`src/rtl/rv_pkg.sv`:
```
// Shared RV load/store definitions: funct3 codes, access-size decode and
// the pending-load queue entry.
package rv_pkg;

  localparam logic [2:0] FUNCT3_BYTE       = 3'b000;
  localparam logic [2:0] FUNCT3_HALFWORD   = 3'b001;
  localparam logic [2:0] FUNCT3_WORD       = 3'b010;
  localparam logic [2:0] FUNCT3_DOUBLE     = 3'b011;
  localparam logic [2:0] FUNCT3_BYTE_U     = 3'b100;
  localparam logic [2:0] FUNCT3_HALFWORD_U = 3'b101;
  localparam logic [2:0] FUNCT3_WORD_U     = 3'b110;

  // Offset is sized for the widest datapath (XLEN=64); narrower units leave bit 2 zero.
  typedef struct packed {
    logic [2:0] offset;
    logic [2:0] funct3;
  } pend_t;

  // Access size in bytes; 0 marks a funct3 that is illegal for this XLEN.
  function automatic logic [3:0] size_decode(input logic [2:0] funct3, input logic xlen64);
    logic [3:0] sz;
    sz = 4'd0;
    case (funct3)
      FUNCT3_BYTE, FUNCT3_BYTE_U:         sz = 4'd1;
      FUNCT3_HALFWORD, FUNCT3_HALFWORD_U: sz = 4'd2;
      FUNCT3_WORD:                        sz = 4'd4;
      FUNCT3_WORD_U:                      sz = xlen64 ? 4'd4 : 4'd0;
      FUNCT3_DOUBLE:                      sz = xlen64 ? 4'd8 : 4'd0;
      default:                            sz = 4'd0;
    endcase
    return sz;
  endfunction

endpackage

```
`src/rtl/dm_lsu_if.sv`:
```
// Request, response, exception and data-bus signals of the load/store unit.
// slave = the LSU itself, master = the pipeline plus memory driving it.
interface dm_lsu_if #(
  parameter int XLEN = 32
);
  logic              req_valid;
  logic              req_ready;
  logic              req_load;
  logic              req_store;
  logic [XLEN-1:0]   req_addr;
  logic [XLEN-1:0]   req_wdata;
  logic [2:0]        req_funct3;

  logic              rsp_valid;
  logic [XLEN-1:0]   rsp_data;

  logic              exc_valid;
  logic              exc_store;
  logic [XLEN-1:0]   exc_addr;

  logic              bus_valid;
  logic              bus_ready;
  logic              bus_we;
  logic [XLEN-1:0]   bus_addr;
  logic [XLEN-1:0]   bus_wdata;
  logic [XLEN/8-1:0] bus_wmask;
  logic              bus_rvalid;
  logic [XLEN-1:0]   bus_rdata;

  logic              proto_err;

  modport slave (
    input  req_valid, req_load, req_store, req_addr, req_wdata, req_funct3,
    input  bus_ready, bus_rvalid, bus_rdata,
    output req_ready, rsp_valid, rsp_data, exc_valid, exc_store, exc_addr,
    output bus_valid, bus_we, bus_addr, bus_wdata, bus_wmask, proto_err
  );

  modport master (
    output req_valid, req_load, req_store, req_addr, req_wdata, req_funct3,
    output bus_ready, bus_rvalid, bus_rdata,
    input  req_ready, rsp_valid, rsp_data, exc_valid, exc_store, exc_addr,
    input  bus_valid, bus_we, bus_addr, bus_wdata, bus_wmask, proto_err
  );
endinterface

```
`src/rtl/dm_pending_fifo.sv`:
```
// Synchronous FIFO for in-flight loads. Head data is combinational so the
// response path can align in the same cycle the data returns.
module dm_pending_fifo #(
  parameter int WIDTH = 6,
  parameter int DEPTH = 2
) (
  input  logic             clk,
  input  logic             rst,
  input  logic             push_i,
  input  logic             pop_i,
  input  logic [WIDTH-1:0] din_i,
  output logic [WIDTH-1:0] dout_o,
  output logic             full_o,
  output logic             empty_o
);
  localparam int            PW       = (DEPTH > 1) ? $clog2(DEPTH) : 1;
  localparam int            CW       = $clog2(DEPTH) + 1;
  localparam logic [PW-1:0] LAST     = PW'(DEPTH - 1);
  localparam logic [CW-1:0] FULL_CNT = CW'(DEPTH);

  logic [WIDTH-1:0] mem_q [DEPTH];
  logic [PW-1:0]    wr_ptr_q, wr_ptr_d;
  logic [PW-1:0]    rd_ptr_q, rd_ptr_d;
  logic [CW-1:0]    cnt_q, cnt_d;
  logic             do_push, do_pop;

  // A push into a full queue is only legal when the head leaves in the same cycle.
  assign do_pop  = pop_i && !empty_o;
  assign do_push = push_i && (!full_o || do_pop);

  assign dout_o  = mem_q[rd_ptr_q];
  assign full_o  = (cnt_q == FULL_CNT);
  assign empty_o = (cnt_q == '0);

  // Pointer wrap and occupancy update.
  always_comb begin
    wr_ptr_d = wr_ptr_q;
    rd_ptr_d = rd_ptr_q;
    cnt_d    = cnt_q;
    if (do_push) wr_ptr_d = (wr_ptr_q == LAST) ? '0 : wr_ptr_q + 1'b1;
    if (do_pop)  rd_ptr_d = (rd_ptr_q == LAST) ? '0 : rd_ptr_q + 1'b1;
    case ({do_push, do_pop})
      2'b10:   cnt_d = cnt_q + 1'b1;
      2'b01:   cnt_d = cnt_q - 1'b1;
      default: cnt_d = cnt_q;
    endcase
  end

  // Pointer/count state; reset discards any queued entries.
  always_ff @(posedge clk) begin
    if (rst) begin
      wr_ptr_q <= '0;
      rd_ptr_q <= '0;
      cnt_q    <= '0;
    end else begin
      wr_ptr_q <= wr_ptr_d;
      rd_ptr_q <= rd_ptr_d;
      cnt_q    <= cnt_d;
    end
  end

  // Storage needs no reset: entries are only read while counted.
  always_ff @(posedge clk) begin
    if (do_push) mem_q[wr_ptr_q] <= din_i;
  end

endmodule

```
`src/rtl/dm_lsu.sv`:
```
// Load/store unit: combinational request path onto the data bus, misalignment
// exceptions, and a pending-load queue that lets each response be aligned and
// extended with its own load's offset and funct3.
module dm_lsu
  import rv_pkg::*;
#(
  parameter int XLEN            = 32,
  parameter int MAX_OUTSTANDING = 2
) (
  input  logic    clk,
  input  logic    rst,
  dm_lsu_if.slave io
);
  localparam int   NB   = XLEN / 8;
  localparam int   OW   = $clog2(NB);
  localparam logic IS64 = (XLEN == 64);

  logic [OW-1:0]   offset;
  logic [3:0]      size;
  logic            misal;
  logic [NB-1:0]   size_mask;
  logic            full, empty, push, pop;
  pend_t           push_ent, head;
  logic [XLEN-1:0] shifted, ext;

  logic            rsp_valid_q, rsp_valid_d;
  logic [XLEN-1:0] rsp_data_q,  rsp_data_d;
  logic            exc_valid_q, exc_valid_d;
  logic            exc_store_q, exc_store_d;
  logic [XLEN-1:0] exc_addr_q,  exc_addr_d;
  logic            proto_err_q, proto_err_d;

  assign offset    = io.req_addr[OW-1:0];
  assign size      = size_decode(io.req_funct3, IS64);
  // Illegal funct3 decodes to size 0 and is treated exactly like a misaligned access.
  assign misal     = (size == 4'd0) || ((4'(offset) & (size - 4'd1)) != 4'd0);
  // Wraps to all-ones when size equals the bus width in bytes.
  assign size_mask = (NB'(1) << size) - NB'(1);

  assign pop  = io.bus_rvalid && !empty;
  assign push = io.req_valid && io.req_load && !misal && io.req_ready;

  assign push_ent.offset = 3'(offset);
  assign push_ent.funct3 = io.req_funct3;

  // Request path: misaligned requests are swallowed here and never reach the bus.
  always_comb begin
    io.bus_valid = io.req_valid && !misal;
    io.bus_we    = io.req_store;
    io.bus_addr  = io.req_addr;
    io.bus_wdata = io.req_wdata << {offset, 3'b000};
    io.bus_wmask = '0;
    io.req_ready = 1'b1;
    if (!misal) begin
      if (io.req_store) begin
        io.bus_wmask = size_mask << offset;
        io.req_ready = io.bus_ready;
      end else begin
        io.req_ready = io.bus_ready && (!full || pop);
      end
    end
  end

  dm_pending_fifo #(
    .WIDTH ($bits(pend_t)),
    .DEPTH (MAX_OUTSTANDING)
  ) u_pend (
    .clk     (clk),
    .rst     (rst),
    .push_i  (push),
    .pop_i   (pop),
    .din_i   (push_ent),
    .dout_o  (head),
    .full_o  (full),
    .empty_o (empty)
  );

  // Response alignment and extension from the head entry; W on XLEN=32 sign-casts to itself.
  always_comb begin
    shifted = io.bus_rdata >> {head.offset, 3'b000};
    ext     = shifted;
    case (head.funct3)
      FUNCT3_BYTE:       ext = XLEN'($signed(shifted[7:0]));
      FUNCT3_BYTE_U:     ext = XLEN'(shifted[7:0]);
      FUNCT3_HALFWORD:   ext = XLEN'($signed(shifted[15:0]));
      FUNCT3_HALFWORD_U: ext = XLEN'(shifted[15:0]);
      FUNCT3_WORD:       ext = XLEN'($signed(shifted[31:0]));
      FUNCT3_WORD_U:     ext = XLEN'(shifted[31:0]);
      default:           ext = shifted;
    endcase
  end

  // Next state of the response, exception and protocol-error registers.
  always_comb begin
    rsp_valid_d = pop;
    rsp_data_d  = pop ? ext : rsp_data_q;
    exc_valid_d = io.req_valid && misal;
    exc_store_d = exc_store_q;
    exc_addr_d  = exc_addr_q;
    if (exc_valid_d) begin
      exc_store_d = io.req_store;
      exc_addr_d  = io.req_addr;
    end
    proto_err_d = proto_err_q || (io.bus_rvalid && empty);
  end

  // Output registers.
  always_ff @(posedge clk) begin
    if (rst) begin
      rsp_valid_q <= 1'b0;
      rsp_data_q  <= '0;
      exc_valid_q <= 1'b0;
      exc_store_q <= 1'b0;
      exc_addr_q  <= '0;
      proto_err_q <= 1'b0;
    end else begin
      rsp_valid_q <= rsp_valid_d;
      rsp_data_q  <= rsp_data_d;
      exc_valid_q <= exc_valid_d;
      exc_store_q <= exc_store_d;
      exc_addr_q  <= exc_addr_d;
      proto_err_q <= proto_err_d;
    end
  end

  assign io.rsp_valid = rsp_valid_q;
  assign io.rsp_data  = rsp_data_q;
  assign io.exc_valid = exc_valid_q;
  assign io.exc_store = exc_store_q;
  assign io.exc_addr  = exc_addr_q;
  assign io.proto_err = proto_err_q;

endmodule

```
`src/flat_wrapper.sv`:
```
// flat-port wrapper written by rule: the top's interface ports become plain ports
module dm_lsu_flat import rv_pkg::*;
#(
  parameter int XLEN            = 32,
  parameter int MAX_OUTSTANDING = 2
)
  (clk, rst, io_req_valid, io_req_load, io_req_store, io_req_addr, io_req_wdata, io_req_funct3, io_bus_ready, io_bus_rvalid, io_bus_rdata, io_req_ready, io_rsp_valid, io_rsp_data, io_exc_valid, io_exc_store, io_exc_addr, io_bus_valid, io_bus_we, io_bus_addr, io_bus_wdata, io_bus_wmask, io_proto_err);
  dm_lsu_if #(.XLEN(XLEN)) io_i ();
  input  logic clk;
  input  logic rst;
  input wire logic [$bits(io_i.req_valid)-1:0] io_req_valid;
  input wire logic [$bits(io_i.req_load)-1:0] io_req_load;
  input wire logic [$bits(io_i.req_store)-1:0] io_req_store;
  input wire logic [$bits(io_i.req_addr)-1:0] io_req_addr;
  input wire logic [$bits(io_i.req_wdata)-1:0] io_req_wdata;
  input wire logic [$bits(io_i.req_funct3)-1:0] io_req_funct3;
  input wire logic [$bits(io_i.bus_ready)-1:0] io_bus_ready;
  input wire logic [$bits(io_i.bus_rvalid)-1:0] io_bus_rvalid;
  input wire logic [$bits(io_i.bus_rdata)-1:0] io_bus_rdata;
  output wire logic [$bits(io_i.req_ready)-1:0] io_req_ready;
  output wire logic [$bits(io_i.rsp_valid)-1:0] io_rsp_valid;
  output wire logic [$bits(io_i.rsp_data)-1:0] io_rsp_data;
  output wire logic [$bits(io_i.exc_valid)-1:0] io_exc_valid;
  output wire logic [$bits(io_i.exc_store)-1:0] io_exc_store;
  output wire logic [$bits(io_i.exc_addr)-1:0] io_exc_addr;
  output wire logic [$bits(io_i.bus_valid)-1:0] io_bus_valid;
  output wire logic [$bits(io_i.bus_we)-1:0] io_bus_we;
  output wire logic [$bits(io_i.bus_addr)-1:0] io_bus_addr;
  output wire logic [$bits(io_i.bus_wdata)-1:0] io_bus_wdata;
  output wire logic [$bits(io_i.bus_wmask)-1:0] io_bus_wmask;
  output wire logic [$bits(io_i.proto_err)-1:0] io_proto_err;
  assign io_i.req_valid = io_req_valid;
  assign io_i.req_load = io_req_load;
  assign io_i.req_store = io_req_store;
  assign io_i.req_addr = io_req_addr;
  assign io_i.req_wdata = io_req_wdata;
  assign io_i.req_funct3 = io_req_funct3;
  assign io_i.bus_ready = io_bus_ready;
  assign io_i.bus_rvalid = io_bus_rvalid;
  assign io_i.bus_rdata = io_bus_rdata;
  assign io_req_ready = io_i.req_ready;
  assign io_rsp_valid = io_i.rsp_valid;
  assign io_rsp_data = io_i.rsp_data;
  assign io_exc_valid = io_i.exc_valid;
  assign io_exc_store = io_i.exc_store;
  assign io_exc_addr = io_i.exc_addr;
  assign io_bus_valid = io_i.bus_valid;
  assign io_bus_we = io_i.bus_we;
  assign io_bus_addr = io_i.bus_addr;
  assign io_bus_wdata = io_i.bus_wdata;
  assign io_bus_wmask = io_i.bus_wmask;
  assign io_proto_err = io_i.proto_err;
  dm_lsu #(.XLEN(XLEN), .MAX_OUTSTANDING(MAX_OUTSTANDING)) u_core (.clk(clk), .rst(rst), .io(io_i));
endmodule
```
`config.mk`:
```
export PLATFORM = asap7
export DESIGN_NAME = dm_lsu_flat
export DESIGN_NICKNAME = d
export VERILOG_FILES = /design/src/rtl/rv_pkg.sv /design/src/rtl/dm_lsu_if.sv /design/src/rtl/dm_pending_fifo.sv /design/src/rtl/dm_lsu.sv /design/src/flat_wrapper.sv
export SDC_FILE = /design/constraint.sdc
export NUM_CORES = 1
export LEC_CHECK = 0
export ABC_AREA = 1
export BUFFER_PORTS_ARGS = -buffer_cell BUFx2_ASAP7_75t_R
export CAP_MARGIN = 40
export CELL_PAD_IN_SITES_DETAIL_PLACEMENT = 1
export CELL_PAD_IN_SITES_GLOBAL_PLACEMENT = 1
export CORE_AREA = 1.2 1.2 15.3 15.5
export CORNER = BC
export DETAILED_ROUTE_END_ITERATION = 7
export DIE_AREA = 0 0 16.5 16.7
export GPL_TIMING_DRIVEN = 0
export HOLD_SLACK_MARGIN = 6.0
export PLACE_DENSITY = 0.87
export SETUP_SLACK_MARGIN = 15.0
export SLEW_MARGIN = 20
export SYNTH_ARGS = -nofsm -noshare
export SYNTH_HDL_FRONTEND = slang
export SYNTH_SLANG_ARGS = --single-unit
```
`constraint.sdc`:
```
# times in ps, capacitances in fF
create_clock -name clk -period 616 [get_ports clk]
set_clock_uncertainty 20 [all_clocks]
set_input_delay 92.4 -clock clk [delete_from_list [all_inputs] [get_ports clk]]
set_output_delay 92.4 -clock clk [all_outputs]
set_load 0.5 [all_outputs]
```
# Word-level counts from Yosys, hierarchy flattened
# Memory sizes are Yosys's and may differ from the RTL's. A register that Yosys moved wholly into a read port is not among the register bits.
# Index checks and enable logic that the tools add are counted.
[totals] n_memories=1 regBits=72 ram_bits=10 in_bits=106 elab_cells=69
[op_classes] n_reduce_logical=25 eq_ne=10 mux=13 n_addsub=6 bitwise=1 shifts=4
[memory_table] memory="u_core.u_pend.mem_q" depth=2 width=5 read_ports=1 rd_clocked_by_memory_dff=1 write_ports=1 line_no="dm_pending_fifo.sv:21" text="logic [WIDTH-1:0] mem_q [DEPTH];"
[ops] op="32-bit one-hot mux with 4 select lines" count=1
[ops] op="32-bit by 5-bit << shifter with 32-bit output" count=1
[ops] op="32-bit by 6-bit >> shifter with 32-bit output" count=1
[ops] op="3-bit equality test, second input constant" count=4
[ops] op="1-bit logical AND" count=10
[ops] op="3-bit one-hot mux with 3 select lines" count=1
[ops] op="1-bit 2-to-1 mux" count=8
[ops] op="4-bit 2-to-1 mux" count=2
[ops] op="3-bit by 1-bit equality test with 1-bit output, second input constant" count=2
[ops] op="3-bit zero test" count=2
[ops] op="2-bit by 4-bit bitwise AND with 4-bit output" count=1
[ops] op="2-bit equality test, second input constant" count=2
[ops] op="4-bit zero test" count=1
[ops] op="1-bit logical OR" count=4
[ops] op="2-bit one-hot mux with 2 select lines" count=1
[ops] op="4-bit nonzero test" count=1
[ops] op="2-bit OR reduction" count=2
[ops] op="1-bit by 3-bit << shifter with 4-bit output, first input constant" count=1
[ops] op="4-bit by 2-bit << shifter with 4-bit output" count=1
[ops] op="3-bit by 1-bit subtractor with 4-bit output, second input constant" count=1
[ops] op="4-bit by 2-bit subtractor with 4-bit output, second input constant" count=1
[ops] op="3-bit by 2-bit equality test with 1-bit output, second input constant" count=1
[ops] op="1-bit zero test" count=3
[ops] op="1-bit adder, second input constant" count=2
[ops] op="5 further kinds" count=5

# Depth between registers and ports, before layout
[logic_depth] depth_word=13 ltp_mapped=9 mapped_depth_nobuf=8

# Cells and area by module
# A second synthesis with hierarchy kept.
[hier_totals] cells_unflattened=754 hier_area_um2=84.200
[modules_own_cells] module="dm_lsu" instances=1 seq_area_each_um2=19.829 area_per_inst_um2=72.273 cells_per_inst=661
[modules_own_cells] module="dm_pending_fifo" instances=1 seq_area_each_um2=4.957 area_per_inst_um2=11.926 cells_per_inst=93

# Worst setup path before layout
# OpenSTA, ideal clock, no wires.
[synth_path] kind="input port to output port" from="input io_req_addr[0]" to="output io_bus_wmask[1]" n_path_buf=2 path_slack_ps=290.8 t_required_ps=503.6 arrival_time_ps=212.8 stages=9 path_cell_list="BUFx3 -> NOR2x1 -> BUFx2 -> AOI21x1 -> NOR2x1 -> INVx1 -> AO21x1 -> OR2x2 -> INVx1"
[synth_between] elab_chain_cells=4
[synth_lines] item="start: declaration" line_no="flat_wrapper.sv:14" text="input wire logic [$bits(io_i.req_addr)-1:0] io_req_addr;"
[synth_lines] item="2-bit by 4-bit bitwise AND with 4-bit output" line_no="dm_lsu.sv:36" text="assign misal = (size == 4'd0) || ((4'(offset) & (size - 4'd1)) != 4'd0);"
[synth_lines] item="4-bit nonzero test" line_no="dm_lsu.sv:36"
[synth_lines] item="1-bit logical OR" line_no="dm_lsu.sv:36"
[synth_lines] item="4-bit 2-to-1 mux (*)" line_no="dm_lsu.sv:54" text="if (!misal) begin"
[synth_lines] item="end: declaration" line_no="flat_wrapper.sv:30" text="output wire logic [$bits(io_i.bus_wmask)-1:0] io_bus_wmask;"
# Every way passes the cells marked *; elsewhere a longest branch is shown, timed or not.

# Worst setup path after layout
# Ends and elaborated chain as after synthesis.

==> out/qor.yml <==
worst_setup_path:
  slowest_stage: "BUFx2"
  worst_ep_required_time_ps: 504
  cp_max_fo: 10
  startpoint_type: "input port"
  path_cells: "BUFx2 > BUFx3 > NOR2x1 > BUFx2 > AOI21x1 > NOR2x1 > INVx1 > AO21x1 > OR2x2 > INVx1 > BUFx2"
  cp_common_cell: "BUFx2"
  crit_path_start: "io_req_addr[0]"
  critPathCaptureType: "output port"
  critPathArrivalTime_ps: 261
  slowest_delay_ps: 27
  r2r_slack_ps: 364
  critPathKind: "in2out"
cts:
  cts.clk_slew.worst_paths_ps: 21
  clk_latency_ps: 49
  clockBufferDepth: 2
  cts_root_buf: "BUFx4"
  cts_resized: 0
  clkSinkCount: 83
  cts-htree-levels: 3
  postCtsSetupBuffers: 0
  hold_buffers: 0
  cts_made_buffers: 9
  cts_tree: "done"
sta:
  tns_ps: 0
  rsz0062_at_grt: "no"
  max_slew_margin: 0.749
  finalSetupViolCount: 0
  slew_violations: 0
  worst_pin_slew_ps: 80.4
  finalHoldViolCount: 0
  timing.final.crit_share: 0.606
  max_clock_freq_ghz: 2.68
  setup_ws_ps: 243
  timing.final.crit_period_ps: 373
routing:
  avgRoutedWirePerCell_um: 2.11
  wl_m2_um: 772
  wl_m3_mm: 1.03
  dr_wl_m4_um: 214
  viasPerCell: 6.45
  route.vias.total: 6794
  drt_iter0_markers: 162
  wirelength_mm: 2.22
  final_antenna_net_count: 0
  drc: 0
  drtPass1Iterations: 3
logic_synthesis:
  synth_area_per_cell_um2: 0.113
  ys.flop_type: "DFFHQNx1"
  ys_types: 26
  synth_async_sr_flop_share: 0
  synth.cell_area_um2: 77.9
  seq_area_frac_synth: 0.311
  synthesis.nets: 796
  yosys_register_bits: 83
  ys_warn_count: 1
  synthCells: 690
cells_and_area:
  nFillCells: 1539
  fin_cells: 1053
  nets: 1050
  layout-drive-gt1-share: 0.494
  mostFrequentLayoutCells: "BUFx2 (310), INVx1 (99), DFFHQNx1 (83), AO21x1 (78), NAND2x1 (66)"
  post-route-util: 0.513
  insertedDiodeCount: 0
  area_delta_synth_final_pct: 29.8
  final_common_cell: "BUFx2"
min_path:
  holdCritStartpoint: "u_core.u_pend.mem_q[1][2]$_DFFE_PP_"
  hp-class: "reg2reg"
pwr:
  p_leak_nw: 62.4
  vdd_drop_max_mv: 2.01
  combPwrFrac: 0.454
  pwr-share-clk: 0.219
  internal_power_w: 0.000499
  seq_power_share: 0.327
  switching_share: 0.374
  powerDensity_nw_per_um2: 7900
  power.switching_w: 0.000299
floorplanning:
  core.rowCount: 52
  die_h_um: 16.7
  start_util: 0.395
  die_area_um2: 276
  coreArea_um2: 197
  ioPinCount: 245
  fp.dieW_um: 16.5
grt:
  grt-ovfl-total: 0
  grt_max_degree: 16
  grt_first_pass_wirelength_mm: 3.45
  grt_use_total: 0.0984
  grt_pass1_vias: 6934
placement:
  place_hpwl_mm: 1.86
  portBuffers: 243
  place_inst: 1037
  globalplace.congestion: 0.571
  pre_cts_ws_ps: 244
status:
  outcome: "finished clean"
run:
  max_cap_viol_count: 0
## synthesized netlist by cell type, types with 5 or more instances
cell type	instances	area, µm²
OR2x2	18	1.57
DFFHQNx1	83	24.2
NOR2x1	31	2.71
AOI21x1	53	6.18
OA211x2	33	3.85
AND3x1	10	0.875
NAND2x2	7	1.02
BUFx2	67	4.88
BUFx6f	5	0.729
AND2x2	45	3.94
BUFx3	5	0.437
AO32x1	8	0.933
AO21x1	78	6.82
INVx1	99	4.33
NAND2x1	66	5.77
OA21x2	24	2.45
OAI21x1	39	4.55
## through the flow
stage	cell area (µm²)	power (W)	hold slack [ps]
6_report	101	0.000798	24.6
5_1_grt	101	0.000828	26.5
4_1_cts	101	0.000804	24.2
3_5_place_dp	98.6	0.000633	23.6
3_3_place_gp	98.6	0.000630	23.1
2_1_floorplan	77.9	0.000548	22.1
## registers in the layout, indices dropped and copies added (netlist names), 2 cells and up, named ones only
register             flops
u_core.io.exc_addr      32
u_core.u_pend.cnt_q      2
u_core.io.rsp_data      32
u_core.u_pend.mem_q     10
## power groups by stage
stage	combinational [W]	sequential [W]	clock [W]
finish	0.000362	0.000261	0.000175
global route	0.000382	0.000263	0.000184
CTS	0.000365	0.000261	0.000177
detailed placement	0.000364	0.000269	0
global placement	0.000361	0.000269	0
floorplan	0.000281	0.000267	0
## area by class of cell
cell class                      instances  area [µm²]  share of cell area
Timing Repair Buffer                  243        17.7               0.175
Multi-Input combinational cell        427        42.8               0.424
Inverter                              102        4.55              0.0450
Clock inverter                          4       0.408             0.00404
Clock buffer                           12        2.03              0.0201
Buffer                                 78        6.31              0.0625
Tap cell                              104        3.03              0.0300
Sequential cell                        83        24.2               0.239
## worst max-delay path, delay by kind of cell
kind	cells	cell delay [ps]
and+or+nand+nor	3	42
AOI/OAI and AO/OA	2	37
buffers and inverters	6	86
## worst paths after layout
kind | cells after the start | to
max reg2reg | 9 | u_core.io.rsp_data[16]$_SDFFE_PP0P_
min | 2 | u_core.u_pend.mem_q[1][2]$_DFFE_PP_
min reg2reg | 2 | u_core.u_pend.mem_q[1][2]$_DFFE_PP_
max | 11 | io_bus_wmask[1]
## layer usage
layer	track usage	up-vias	share of wire
M6	0	0	0
M7	0	-	0
M3	0.194	397	0.46
M2	0.194	3496	0.35
M1	-	2716	-
M4	0.0371	185	0.096
M5	0.0570	0	0.092
## cells by family (layout without fill, tap and decap cells)
kind of cell,after synthesis,after routing,synth area share
AOI/OAI and AO/OA,239,239,0.327
and+or+nand+nor,187,187,0.221
buffers and inverters,180,439,0.139
DFF,83,83,0.311
xor gates and xnor gates,1,1,0.00206
Note: power is estimated with default switching activity, not from simulation.
